--- config.mk ---
export PLATFORM = asap7
export DESIGN_NAME = uart_fifo_tx_engine
export DESIGN_NICKNAME = d
export VERILOG_FILES = /design/src/rtl/uart_fifo_tx_engine.sv
export SDC_FILE = /design/constraint.sdc
export NUM_CORES = 1
export LEC_CHECK = 0
export BUFFER_PORTS_ARGS = -buffer_cell BUFx2_ASAP7_75t_R
export CAP_MARGIN = 40
export CELL_PAD_IN_SITES_DETAIL_PLACEMENT = 1
export CELL_PAD_IN_SITES_GLOBAL_PLACEMENT = 1
export CORE_UTILIZATION = 46
export CORNER = TC
export DETAILED_ROUTE_END_ITERATION = 6
export GPL_ROUTABILITY_DRIVEN = 0
export PLACE_DENSITY = 0.86
export SYNTH_ARGS = -nofsm -noshare
export SYNTH_HDL_FRONTEND = slang
export SYNTH_SLANG_ARGS = --single-unit
--- constraint.sdc ---
# times in ps, capacitances in fF
create_clock -name clk -period 330 [get_ports clk]
set_input_delay 0 -clock clk [delete_from_list [all_inputs] [get_ports clk]]
set_output_delay 0 -clock clk [all_outputs]
set_load 2 [all_outputs]
--- src/rtl/uart_fifo_tx_engine.sv ---
// UART transmit engine: pops a first-word-fall-through byte FIFO and serialises 8N1 frames
// using an internal 16x baud tick. Define UART_TX_PARITY_EN to insert an even parity bit (8E1).
module uart_fifo_tx_engine #(
    parameter int CLK_FREQ  = 100_000_000,
    parameter int BAUD_RATE = 9600,
    parameter int STOP_BITS = 1
) (
    input  logic        clk,
    input  logic        reset,
    input  logic        enable,
    input  logic        fifo_empty,
    input  logic [7:0]  fifo_rdata,
    output logic        fifo_rd,
    output logic        tx,
    output logic        busy,
    output logic        tx_done,
    output logic [15:0] frame_cnt
);

    localparam int BAUD_DIV   = CLK_FREQ / BAUD_RATE / 16;
    localparam int BAUD_COUNT = (BAUD_DIV < 1) ? 1 : BAUD_DIV;
    localparam int BAUD_W     = $clog2(BAUD_COUNT + 1);
    localparam logic [BAUD_W-1:0] BAUD_LAST = BAUD_W'(BAUD_COUNT - 1);
    localparam logic [2:0]        STOP_LAST = 3'(STOP_BITS - 1);

`ifdef UART_TX_PARITY_EN
    typedef enum logic [2:0] {IDLE, START, DATA, PARITY, STOP} state_t;
`else
    typedef enum logic [1:0] {IDLE, START, DATA, STOP} state_t;
`endif

    state_t              state_q, state_d;
    logic [BAUD_W-1:0]   baud_cnt_q, baud_cnt_d;
    logic [3:0]          os_cnt_q, os_cnt_d;
    logic [2:0]          bit_cnt_q, bit_cnt_d;
    logic [7:0]          shift_q, shift_d;
    logic                tx_q, tx_d;
    logic                busy_q, busy_d;
    logic                tx_done_q, tx_done_d;
    logic [15:0]         frame_cnt_q, frame_cnt_d;
`ifdef UART_TX_PARITY_EN
    logic                parity_q, parity_d;
`endif

    logic tick;
    logic bit_end;
    logic pop;

    // The tick counter only runs inside a frame, so every frame starts phase-aligned.
    assign tick    = (state_q != IDLE) && (baud_cnt_q == BAUD_LAST);
    assign bit_end = tick && (os_cnt_q == 4'hF);
    // Gated by reset so a byte is never lost from the FIFO while the engine is held.
    assign pop     = (state_q == IDLE) && enable && !fifo_empty && !reset;

    assign fifo_rd   = pop;
    assign tx        = tx_q;
    assign busy      = busy_q;
    assign tx_done   = tx_done_q;
    assign frame_cnt = frame_cnt_q;

    always_comb begin
        // NOTE: every variable gets a default first so no path through the case infers a latch.
        state_d     = state_q;
        bit_cnt_d   = bit_cnt_q;
        shift_d     = shift_q;
        tx_d        = tx_q;
        busy_d      = busy_q;
        tx_done_d   = 1'b0;
        frame_cnt_d = frame_cnt_q;
`ifdef UART_TX_PARITY_EN
        parity_d    = parity_q;
`endif

        if (state_q == IDLE || tick) begin
            baud_cnt_d = '0;
        end else begin
            baud_cnt_d = baud_cnt_q + BAUD_W'(1);
        end

        if (state_q == IDLE) begin
            os_cnt_d = 4'd0;
        end else if (tick) begin
            os_cnt_d = os_cnt_q + 4'd1;
        end else begin
            os_cnt_d = os_cnt_q;
        end

        case (state_q)
            IDLE: begin
                tx_d      = 1'b1;
                busy_d    = 1'b0;
                bit_cnt_d = 3'd0;
                if (pop) begin
                    shift_d = fifo_rdata;
`ifdef UART_TX_PARITY_EN
                    parity_d = ^fifo_rdata;
`endif
                    tx_d    = 1'b0;
                    busy_d  = 1'b1;
                    state_d = START;
                end
            end
            START: begin
                if (bit_end) begin
                    tx_d      = shift_q[0];
                    bit_cnt_d = 3'd0;
                    state_d   = DATA;
                end
            end
            DATA: begin
                if (bit_end) begin
                    shift_d = {1'b0, shift_q[7:1]};
                    if (bit_cnt_q == 3'd7) begin
                        bit_cnt_d = 3'd0;
`ifdef UART_TX_PARITY_EN
                        tx_d    = parity_q;
                        state_d = PARITY;
`else
                        tx_d    = 1'b1;
                        state_d = STOP;
`endif
                    end else begin
                        tx_d      = shift_q[1];
                        bit_cnt_d = bit_cnt_q + 3'd1;
                    end
                end
            end
`ifdef UART_TX_PARITY_EN
            PARITY: begin
                if (bit_end) begin
                    tx_d    = 1'b1;
                    state_d = STOP;
                end
            end
`endif
            STOP: begin
                if (bit_end) begin
                    if (bit_cnt_q == STOP_LAST) begin
                        tx_done_d   = 1'b1;
                        frame_cnt_d = frame_cnt_q + 16'd1;
                        busy_d      = 1'b0;
                        bit_cnt_d   = 3'd0;
                        state_d     = IDLE;
                    end else begin
                        bit_cnt_d = bit_cnt_q + 3'd1;
                    end
                end
            end
            default: begin
                tx_d    = 1'b1;
                busy_d  = 1'b0;
                state_d = IDLE;
            end
        endcase
    end

    // NOTE: non-blocking assignments here so every flop samples pre-edge values in parallel.
    always_ff @(posedge clk) begin
        if (reset) begin
            state_q     <= IDLE;
            baud_cnt_q  <= '0;
            os_cnt_q    <= 4'd0;
            bit_cnt_q   <= 3'd0;
            shift_q     <= 8'd0;
            tx_q        <= 1'b1;
            busy_q      <= 1'b0;
            tx_done_q   <= 1'b0;
            frame_cnt_q <= 16'd0;
`ifdef UART_TX_PARITY_EN
            parity_q    <= 1'b0;
`endif
        end else begin
            state_q     <= state_d;
            baud_cnt_q  <= baud_cnt_d;
            os_cnt_q    <= os_cnt_d;
            bit_cnt_q   <= bit_cnt_d;
            shift_q     <= shift_d;
            tx_q        <= tx_d;
            busy_q      <= busy_d;
            tx_done_q   <= tx_done_d;
            frame_cnt_q <= frame_cnt_d;
`ifdef UART_TX_PARITY_EN
            parity_q    <= parity_d;
`endif
        end
    end

endmodule

Word-level counts from Yosys, hierarchy flattened

Cells that the tools add are included.

Register bits after elaboration: 46
Bits of input ports: 12
Output and inout bits: 20
Word-level logic and storage cells: 76

Add/subtract/negate cells: 4
Equal/unequal tests: 12
Multiplexer cells: 26
Bitwise operators: 2
Reduce and logical (&&, ||, !) cells: 23

Operators by type and width:

| operator                                       | number |
|---|---|
| adder 16 x 1 -> 16 bit (second input constant) | 1 |
| 2-to-1 mux 8 bit                               | 2 |
| case mux 8 bit (2 select lines)                | 1 |
| 2-to-1 mux 3 bit                               | 5 |
| AND reduction 3 bit                            | 5 |
| 2-to-1 mux 2 bit                               | 6 |
| inequality test 2 bit (second input constant)  | 6 |
| case mux 3 bit (4 select lines)                | 1 |
| adder 10 x 1 -> 10 bit (second input constant) | 1 |
| == test 10 bit (second input constant)         | 1 |
| 2-to-1 mux 1 bit                               | 8 |
| case mux 2 bit (4 select lines)                | 1 |
| AND reduction 6 bit                            | 1 |
| nonzero test 2 bit                             | 3 |
| logical AND 1 bit                              | 5 |
| adder 4 x 1 -> 4 bit (second input constant)   | 1 |
| == test 2 bit (second input constant)          | 2 |
| == test 4 bit (second input constant)          | 1 |
| OR reduction 2 bit                             | 2 |
| adder 3 x 1 -> 3 bit (second input constant)   | 1 |
| == test 3 bit (second input constant)          | 1 |
| logical NOT 3 bit                              | 1 |
| case mux 1 bit (3 select lines)                | 1 |
| nonzero test 3 bit                             | 1 |
| other kinds (7)                                | 9 |

Longest topological paths before layout

Gate-level depths: netlist (run 1).

Depth in word-level cells: 6
Gate-level depth with buffers: 8
Depth with buffers taken out: 6

Least setup slack after synthesis (run 1)

No wires, ideal clock.

Path kind: reg2reg
Start point: register frame_cnt_q[0] (netlist: frame_cnt[0])
End point: register frame_cnt_q[15] (netlist: frame_cnt[15])
Setup time: 20.5 ps
Data arrival time: 297.0 ps
Required time: 309.5 ps
Path slack: 12.5 ps
Cell stages (with the launch flop): 7
Path buffers: 0
Period minus slack after synthesis: 317.5 ps
Cell sequence: DFFHQNx1 OR4x1 OR2x2 OR5x1 OR3x1 OR4x1 NAND2x1

Cells in the longest elaborated chain, start to end: 1

RTL lines:

| item                   | RTL line | RTL |
|---|---|---|
| from (decl)            | 40       | `logic [15:0] frame_cnt_q, frame_cnt_d;` |
| from (signal assigned) | 181      | `frame_cnt_q <= frame_cnt_d;` |
| adder 16 x 1 -> 16 bit | 140      | `frame_cnt_d = frame_cnt_q + 16'd1;` |

Every way passes these cells.
A chain may end at the register's enable or synchronous reset.

Worst setup path after layout (run 1)

Start point: register frame_cnt_q[2] (netlist: frame_cnt[2])
End point: register frame_cnt_q[15] (netlist: frame_cnt[15])

The elaborated chain is that of the path after synthesis.

==> results of run 1 <==
## stage by stage
step	std cells	setup TNS (ps)	power, W
finish	396	0	0.000308
detailed placement	366	0	0.000194
floorplan	263	0	0.000189
global placement	366	0	0.000193
CTS	390	0	0.000308
global route	396	-2.31	0.000315
## flip-flops by register name, indices dropped and copies added (netlist names)
| signal | count |
|---|---|
| busy | 1 |
| tx | 1 |
| tx_done | 1 |
| frame_cnt | 16 |
| bit_cnt_q | 3 |
| state_q | 2 |
| os_cnt_q | 4 |
| baud_cnt_q | 10 |
| shift_q | 8 |
## layout by cell type, fill, tap and decap left out, types with 11 or more instances in the layout
cell and count:
AND2x2 17, AND3x1 19, AO21x1 11, BUFx2 57
BUFx3 20, DFFHQNx1 46, INVx1 38, NAND2x1 17
NOR2x1 14, OR3x1 16, OR4x1 17
## report_power, final
group          internal, W  leakage (nW)  switching (W)
Sequential        0.000166          10.1     0.00000175
Combinational    0.0000118          28.8      0.0000103
Clock            0.0000602          1.49      0.0000579
## metal layers
metal  wire length (um)  track usage (%)  vias up
M1                    -                -     1024
M2                  261             16.1     1397
M3                  344             16.5      104
M4                   43             2.35       17
M5                   15             2.18        0
M6                    0                0        0
M7                    0                0        -
## how the worst min path moves through the flow
stage	startpoint	endpoint	slack (ps)	depth (start not counted)
after floorplan	fifo_rdata[7]	shift_q[7]$_SDFFE_PP0P_	7	1
final	fifo_rdata[5]	shift_q[5]$_SDFFE_PP0P_	4	4
after global routing	fifo_rdata[0]	shift_q[0]$_SDFFE_PP0P_	1	4
after global placement	fifo_rdata[7]	shift_q[7]$_SDFFE_PP0P_	24	2
after detailed placement	fifo_rdata[7]	shift_q[7]$_SDFFE_PP0P_	25	2
after CTS	fifo_rdata[0]	shift_q[0]$_SDFFE_PP0P_	0.4	4
## what timing repair did
action                                 CTS  global route
setup buffers                            0             1
endpoints found under the hold margin   14             5
hold buffers                            16             5
setup endpoints to repair                0             1
## cells by family (layout without fill, tap and decap cells)
family / Yosys count / after routing / share of synthesized area [%]
and+or+nand+nor: 117 / 117 / 32.5
buffers and inverters: 47 / 118 / 7.02
DFF: 46 / 46 / 40.6
AOI/OAI and AO/OA: 37 / 37 / 12.0
xor gates and xnor gates: 16 / 16 / 7.86
## layout make-up
class / count / area (sq um)
clock buffers: 7 / 1.01
clock inverters: 1 / 0.102
fillers: 536 / 29.7
inverters: 38 / 1.66
multi-input cells: 170 / 17.3
flip-flops and latches: 46 / 13.4
well taps: 62 / 1.81
repair buffers: 72 / 5.54
## worst max-delay path: cells and delay by family, from the launching register on
| kind | cells | cell delay [ps] |
|---|---|---|
| flops | 1 | 63 |
| simple gates | 6 | 246 |
==> results.md, run 1 <==
- Clk slew on worst S/H paths: approximately 47 ps
- Clock root buffer: BUFx2
- Sequential-to-total area share from yosys stat: 40.6%
- Ys async rst share: 0%
- DR DRC count: 0
- Worst-Margin Slew: around 65 ps
- Critical path, cell by cell: OR4x1 > OR2x2 > OR5x1 > OR3x1 > OR4x1 > NAND2x1
- Hold slack: 3.60 ps
- Vias in the first global route: between 2,000 and 2,500
- P per Cell Area: about 7600 nW/um^2
- Final worst slack: 7.50 ps
- Drt pass-1 iters: 2
- Max Clock Skew: ~7 ps
- Synth Instances: between 200 and 300
- Syn. warnings: 1
- Nets: about 350
- Clk sinks: 46
- Cell taking the most area after synthesis: DFFHQNx1
- Post-synth cell types: 22
- Congestion Overflow GR: 0
- Max Slew Vio Count: 0
- Synthesized net count: approximately 280
- Crit end category: flip-flop
- Hold Vio Cnt, Final: 0
- I/O pins: 32
- Number of gates resized after CTS: 0
- Port Buf Inserts: 31
- Clock Path Buffers: 2
- Finished Core Util: between 50% and 60%
- Status: finished clean
- WP data required: approximately 380 ps
- Via density: 6.42
- Dpl cell area: around 38 sq um
- Top FF cell, synth: DFFHQNx1
- Row Count: 31
- Slew HR: roughly four fifths
- R2R cell count: 6
- Register bit total from synthesis: 46
- Worst slack at placement: approximately 16 ps
- Core ar.: 70.5 sq um
- Worst setup path end: frame_cnt[15]$_SDFFE_PP0P_
- Critical-path top delay cell: OR5x1
- Maximum vdd drop: 3.69 mV
- Critical path origin: frame_cnt[2]$_SDFFE_PP0P_
- Die X-Extent: around 10 um
- Fin crit period: about 320 ps
- Fmax: ~3100 MHz
- Count leader, synth: DFFHQNx1
- Routed WL per cell: around 1.7 um
- Syn_area_per_cell: 0.126 sq um
- Top post-synthesis cells by area: DFFHQNx1 (41%), OR4x1 (5.3%), AND3x1 (5.0%)
- Crit-path max FO: 6
- Synthesized cell area: 33.0 sq um
- Initial core utilization: a little under half
- Post-route cell area: roughly 41 sq um
- Hold Path Class: in2reg
- CTS tree: done
- First-pass GRT wire length: ~1100 um
- Post-DRT Antenna Nets: 0
- Worst skew pair latency: ~60 ps
- Max Cap Viol: 0
- Top cell by count, worst path: OR4x1
- Register-to-register setup slack: roughly 7.5 ps
- Drt total wl: roughly 670 um
- CP arrival: between 300 and 400 ps
- Share of cells above drive strength 1: roughly 40%
- RR Startpoint: frame_cnt[2]$_SDFFE_PP0P_
- Gr usage total: between 7 and 8%
- Setup Crit Path Kind: reg2reg
- Syn-to-layout area delta: 23.6%
- Die Y: roughly 10 um
- Synth top area share: just over 40%
- Worst setup SP type: flip-flop
- Worst R2R End: frame_cnt[15]$_SDFFE_PP0P_
- Largest net degree at the start of global routing: 27
- Vias: approximately 2,500
- DP HPWL: ~450 um
- Most instantiated cells after synthesis: DFFHQNx1 (46), INVx1 (38), AND3x1 (19)
- Num CTS Buffers: 5
- Drt first-iter violations: 57
- CP peak stage delay: about 64 ps
- Final Setup Violations: 0
- ANT cells: 0
- Crit share post-route: ~98%
- Htree depth: 2
- Leakage: just over 40 nW
- Die Area: around 110 sq um
Note: power is estimated with default switching activity, not from simulation.
==> run 2: changes to the inputs <==
--- a/config.mk
+++ b/config.mk
@@ -9,11 +9,12 @@
 export CAP_MARGIN = 40
 export CELL_PAD_IN_SITES_DETAIL_PLACEMENT = 1
 export CELL_PAD_IN_SITES_GLOBAL_PLACEMENT = 1
-export CORE_UTILIZATION = 46
+export CORE_ASPECT_RATIO = 1.1
+export CORE_UTILIZATION = 30
 export CORNER = TC
 export DETAILED_ROUTE_END_ITERATION = 6
 export GPL_ROUTABILITY_DRIVEN = 0
-export PLACE_DENSITY = 0.86
+export PLACE_DENSITY = 0.62
 export SYNTH_ARGS = -nofsm -noshare
 export SYNTH_HDL_FRONTEND = slang
 export SYNTH_SLANG_ARGS = --single-unit
==> run 2 against run 1 <==
Net effect: critical path depth unchanged; sequential share of layout area up 0.59 points; total power decreased by 10%; count of clock-buffer cells in the layout stayed put; critical path type unchanged; highest routed layer unchanged.
==> results.md, run 2 (synthesis gave the netlist of run 1 again) <==
- Nets: approximately 330
- DP HPWL: 462 um
- Clk sinks: 46
- Int Power: around 0.00021 W
- WL M2: approximately 270 um
- Worst-Margin Slew: between 60 and 70 ps
- Clk slew on worst S/H paths: around 27 ps
- Num CTS Buffers: 5
- Worst skew pair latency: around 58 ps
- ANT cells: 0
- Core ar.: approximately 110 sq um
- Clock Path Buffers: 2
- CTS tree: done
- I/O pins: 32
- Hold Path Class: in2reg
- Post-route non-filler standard cell count: ~400
- Worst setup SP type: flip-flop
- Crit-path max FO: 6
- # placed instances: ~380
- Die Area: ~160 sq um
- Port Buf Inserts: 31
- Hold Vio Cnt, Final: 0
- Slew HR: ~80%
- CP arrival: roughly 360 ps
- Drt total wl: 632 um
- P per Cell Area: between 6000 and 7000 nW/um^2
- Max Clock Skew: roughly 4.5 ps
- Max Cap Viol: 0
- Comb pwr share: between 7 and 8%
- Most frequent cells in the layout: BUFx2 (47), DFFHQNx1 (46), INVx1 (38)
- Crit end category: flip-flop
- Largest net degree at the start of global routing: 27
- DR WL M4: ~27 um
- Maximum vdd drop: ~1.9 mV
- Sw frac: between 20% and 30%
- Row Count: 40
- Clock root buffer: BUFx4
- Congestion Overflow GR: 0
- Register Area: roughly 13 sq um
- Drt first-iter violations: between 70 and 80
- Via density: 5.78
- Die X-Extent: approximately 12 um
- Max reg flops: 16
- Routed WL per cell: around 1.6 um
- Vias: roughly 2,300
- Setup TNS Final: 0 ps
- Number of gates resized after CTS: 0
- P_sw: 0.0000638 W
- Vias in the first global route: between 2,000 and 2,500
- RSZ-0062 raised after global routing: false
- Commonest non-fill, non-tap cell in the layout: BUFx2
- FILL cells: approximately 670
- Max Slew Vio Count: 0
- Final Setup Violations: 0
- Fin crit period: about 310 ps
- Initial core utilization: a little under a third
- Hold slack: between 2 and 3 ps
- Post-DRT Antenna Nets: 0
- WP data required: 375 ps
- Fmax: roughly 3200 MHz
- Die Y: ~13 um
- M3 routed WL: ~320 um
- Setup Crit Path Kind: reg2reg
- Drt pass-1 iters: 2
- Crit share post-route: between 90% and 100%
- Share of cells above drive strength 1: 37.2%
- Area of the multi-input gates: roughly 17 sq um
- Power share of the sequential group: between 60% and 70%
- Syn-to-layout area delta: 21.5%
- Htree depth: 2
- Clock network fraction of design power: about a third
- Gr usage total: roughly 5.2%
- First-pass GRT wire length: 1070 um
- Status: finished clean
- Leakage: around 38 nW
- DR DRC count: 0
-- run 2: cell count changes in the layout (fill, tap and decap cells not counted), sizes merged --
cell,previous run,this run
BUF,79,68
-- run 2: layout make-up --
cell class / instances / share of cell area [%]
clock inverter: 1 / 0.182
tap: 80 / 5.82
sequential: 46 / 33.4
timing repair buffer: 61 / 11.7
multi-input combinational: 170 / 43.1
inverter: 38 / 4.14
clock buffer: 7 / 1.64
-- run 2: worst paths after layout --
path                              start  slack (ps)  depth (start not counted)                         end
max           frame_cnt[3]$_SDFFE_PP0P_          16                          6  frame_cnt[15]$_SDFFE_PP0P_
min                          fifo_empty           3                          4           busy$_SDFFE_PP0P_
max reg2reg   frame_cnt[3]$_SDFFE_PP0P_          16                          6  frame_cnt[15]$_SDFFE_PP0P_
min reg2reg  frame_cnt[14]$_SDFFE_PP0P_          67                          2  frame_cnt[15]$_SDFFE_PP0P_
-- run 2: per-stage QoR --
stage,util (%),total power (W),setup slack (ps),instance area (sq um)
3_3_place_gp,35.7,0.000194,21.2,38.4
6_report,37.4,0.000276,15.9,40.1
3_5_place_dp,35.7,0.000194,16.3,38.4
4_1_cts,37.4,0.000279,17.2,40.1
2_1_floorplan,-,0.000189,12.5,33.0
5_1_grt,37.4,0.000285,8.15,40.1
-- run 2: metal layers --
metal,GRT usage [%],share of wire (%),vias up
M2,10.7,43,1249
M1,-,-,1003
M6,0,0,0
M7,0,0,-
M4,1.73,4.3,20
M5,1.47,2.5,0
M3,11.2,50,58
-- run 2: worst max-delay path, cell delays in order, from the launching register on --
cell	delay, ps
DFFHQNx1	58
OR4x1	49
OR2x2	31
OR5x1	63
OR3x1	45
OR4x1	42
NAND2x1	12
-- run 2: what timing repair did --
| action | CTS | global route |
|---|---|---|
| hold endpoints to repair | 14 | 0 |
| setup buffers | 0 | 0 |
| hold buffers | 14 | 0 |
-- run 2: power groups by stage --
| stage | sequential (W) | clock (W) | combinational, W |
|---|---|---|---|
| 2_1_floorplan | 0.000176 | 0 | 0.0000136 |
| 3_3_place_gp | 0.000176 | 0 | 0.0000178 |
| 3_5_place_dp | 0.000176 | 0 | 0.0000179 |
| 4_1_cts | 0.000169 | 0.0000901 | 0.0000208 |
| 5_1_grt | 0.000169 | 0.0000947 | 0.0000219 |
| 6_report | 0.000169 | 0.0000872 | 0.0000205 |
==> run 3: changes to the inputs <==
--- a/config.mk
+++ b/config.mk
@@ -6,7 +6,6 @@
 export NUM_CORES = 1
 export LEC_CHECK = 0
 export BUFFER_PORTS_ARGS = -buffer_cell BUFx2_ASAP7_75t_R
-export CAP_MARGIN = 40
 export CELL_PAD_IN_SITES_DETAIL_PLACEMENT = 1
 export CELL_PAD_IN_SITES_GLOBAL_PLACEMENT = 1
 export CORE_ASPECT_RATIO = 1.1
@@ -14,7 +13,7 @@
 export CORNER = TC
 export DETAILED_ROUTE_END_ITERATION = 6
 export GPL_ROUTABILITY_DRIVEN = 0
-export PLACE_DENSITY = 0.62
+export PLACE_DENSITY = 0.64
 export SYNTH_ARGS = -nofsm -noshare
 export SYNTH_HDL_FRONTEND = slang
 export SYNTH_SLANG_ARGS = --single-unit
==> constraint.sdc (replaced) <==
# times in ps, capacitances in fF
create_clock -name clk -period 263 [get_ports clk]
set_input_delay 0 -clock clk [delete_from_list [all_inputs] [get_ports clk]]
set_output_delay 0 -clock clk [all_outputs]
set_load 2 [all_outputs]
==> run 3 against run 2 <==
Net effect: the run now ends with negative setup slack unresolved; total power rose by 38%; cell area rose by 15%; register-to-register slack got worse by 49 ps; count of clock-buffer cells in the layout did not move; highest routed layer unchanged.
==> results.md, run 3 (synthesis gave the netlist of run 1 again) <==
- Status: finished with violations
- Failing checks: negative setup slack
- Die Area: 156 sq um
- Row Count: 40
- CTS tree: done
- Clock Path Buffers: 2
- Drt total wl: ~690 um
- Core ar.: about 110 sq um
- Max Clock Skew: ~3.7 ps
- DR DRC count: 0
- Htree depth: 2
- Via density: 5.77
- Crit share post-route: 113%
- WL M2: roughly 280 um
- Crit-path max FO: 6
- Maximum vdd drop: between 2 and 3 mV
- Routed WL per cell: roughly 1.5 um
- Vias in the first global route: roughly 2,700
- Setup Crit Path Kind: reg2reg
- Congestion Overflow GR: 0
- Drt first-iter violations: 60
- Max Slew Vio Count: 0
- Worst-Margin Slew: 62.1 ps
- Nets: about 390
- Largest net degree at the start of global routing: 27
- WP data required: 311 ps
- # placed instances: between 400 and 500
- Final worst slack: -33.4 ps
- Clk slew on worst S/H paths: 26 ps
- Fin crit period: around 300 ps
- I/O pins: 32
- Vias: 2,639
- Hold Path Class: in2reg
- Max Cap Viol: 0
- Syn-to-layout area delta: 39.2%
- Drt pass-1 iters: 3
- Clk sinks: 46
- Gr usage total: under 10%
- Fmax: between 3000 and 4000 MHz
- Hold Vio Cnt, Final: 0
- Worst setup SP type: flip-flop
- Worst skew pair latency: 58 ps
- Die Y: 13.0 um
- Max reg flops: 16
- DR WL M4: around 36 um
- Initial core utilization: 30.8%
- Leakage: around 52 nW
- Crit end category: flip-flop
- CP arrival: about 340 ps
- P per Cell Area: approximately 8300 nW/um^2
- Clock root buffer: BUFx4
- First-pass GRT wire length: 1180 um
- Die X-Extent: 12.0 um
- Port Buf Inserts: 31
- Share of cells above drive strength 1: roughly 47%
- Post-route non-filler standard cell count: 457
- Num CTS Buffers: 5
- Post-DRT Antenna Nets: 0
- Worst slack at placement: -45.5 ps
- RSZ-0062 raised after global routing: true
- ANT cells: 0
- M3 routed WL: 361 um
- Final Setup Violations: 34
- DP HPWL: 487 um
- Slew HR: a little over 80%
- Most frequent cells in the layout: BUFx3 (64), DFFHQNx1 (46), BUFx2 (44)
- Commonest non-fill, non-tap cell in the layout: BUFx3
run 3: critical path: stages (launching register included):
cell and delay [ps]:
DFFHQNx1 59, INVx1 14, OR5x1 52, OR5x1 66, OR3x1 44, XNOR2x2 33, AND2x2 19
run 3: area by class of cell:
| cell class | count | area, sq um |
|---|---|---|
| Fill cell | 708 | 61.4 |
| Tap cell | 80 | 2.33 |
| Multi-Input combinational cell | 171 | 17.6 |
| Clock buffer | 7 | 1.02 |
| Timing Repair Buffer | 115 | 9.90 |
| Inverter | 38 | 1.66 |
| Sequential cell | 46 | 13.4 |
run 3: repair_timing:
item | in CTS | in global routing
endpoints found under the setup margin | 34 | 37
hold endpoints to repair | 13 | 0
gates cloned | 1 | 0
hold buffers | 12 | 0
resized for setup | 7 | 3
setup buffers | 17 | 13
pin swaps | 17 | 17
run 3: per-stage QoR:
stage | hold slack [ps] | total power [W] | instance area, sq um | utilization [%] | TNS, ps
after global placement | 24.2 | 0.000245 | 41.2 | 38.4 | -942
after floorplan | 6.98 | 0.000239 | 33.4 | - | -758
after detailed placement | 25.0 | 0.000245 | 41.2 | 38.4 | -1044
after global routing | 5.23 | 0.000391 | 46.0 | 42.8 | -1059
after CTS | 4.44 | 0.000384 | 45.1 | 42.0 | -827
final | 6.05 | 0.000382 | 46.0 | 42.8 | -766
run 3: path summary, 6_finish.rpt:
check        slack [ps]                       start                         end  depth (start not counted)
max reg2reg         -33   bit_cnt_q[1]$_SDFFE_PP0P_  frame_cnt[14]$_SDFFE_PP0P_                          6
min reg2reg          68  frame_cnt[14]$_SDFFE_PP0P_  frame_cnt[15]$_SDFFE_PP0P_                          2
max                 -33   bit_cnt_q[1]$_SDFFE_PP0P_  frame_cnt[14]$_SDFFE_PP0P_                          6
min                   6                      enable           busy$_SDFFE_PP0P_                          4
run 3: report_power, final:
group / internal (W) / switching, W / total [W] / leakage [nW]
Clock: 0.0000762 / 0.0000670 / 0.000143 / 1.38
Sequential: 0.000209 / 0.00000225 / 0.000212 / 10.1
Combinational: 0.0000149 / 0.0000124 / 0.0000273 / 40.9
run 3: per-layer routing:
metal  up-vias  share of wire, %  track usage [%]
M4          21               5.2             1.73
M2        1420                40             11.7
M5           0               2.3             1.37
M3          84                52             12.4
M1        1114                 -                -
M6           0                 0                0
M7           -                 0                0
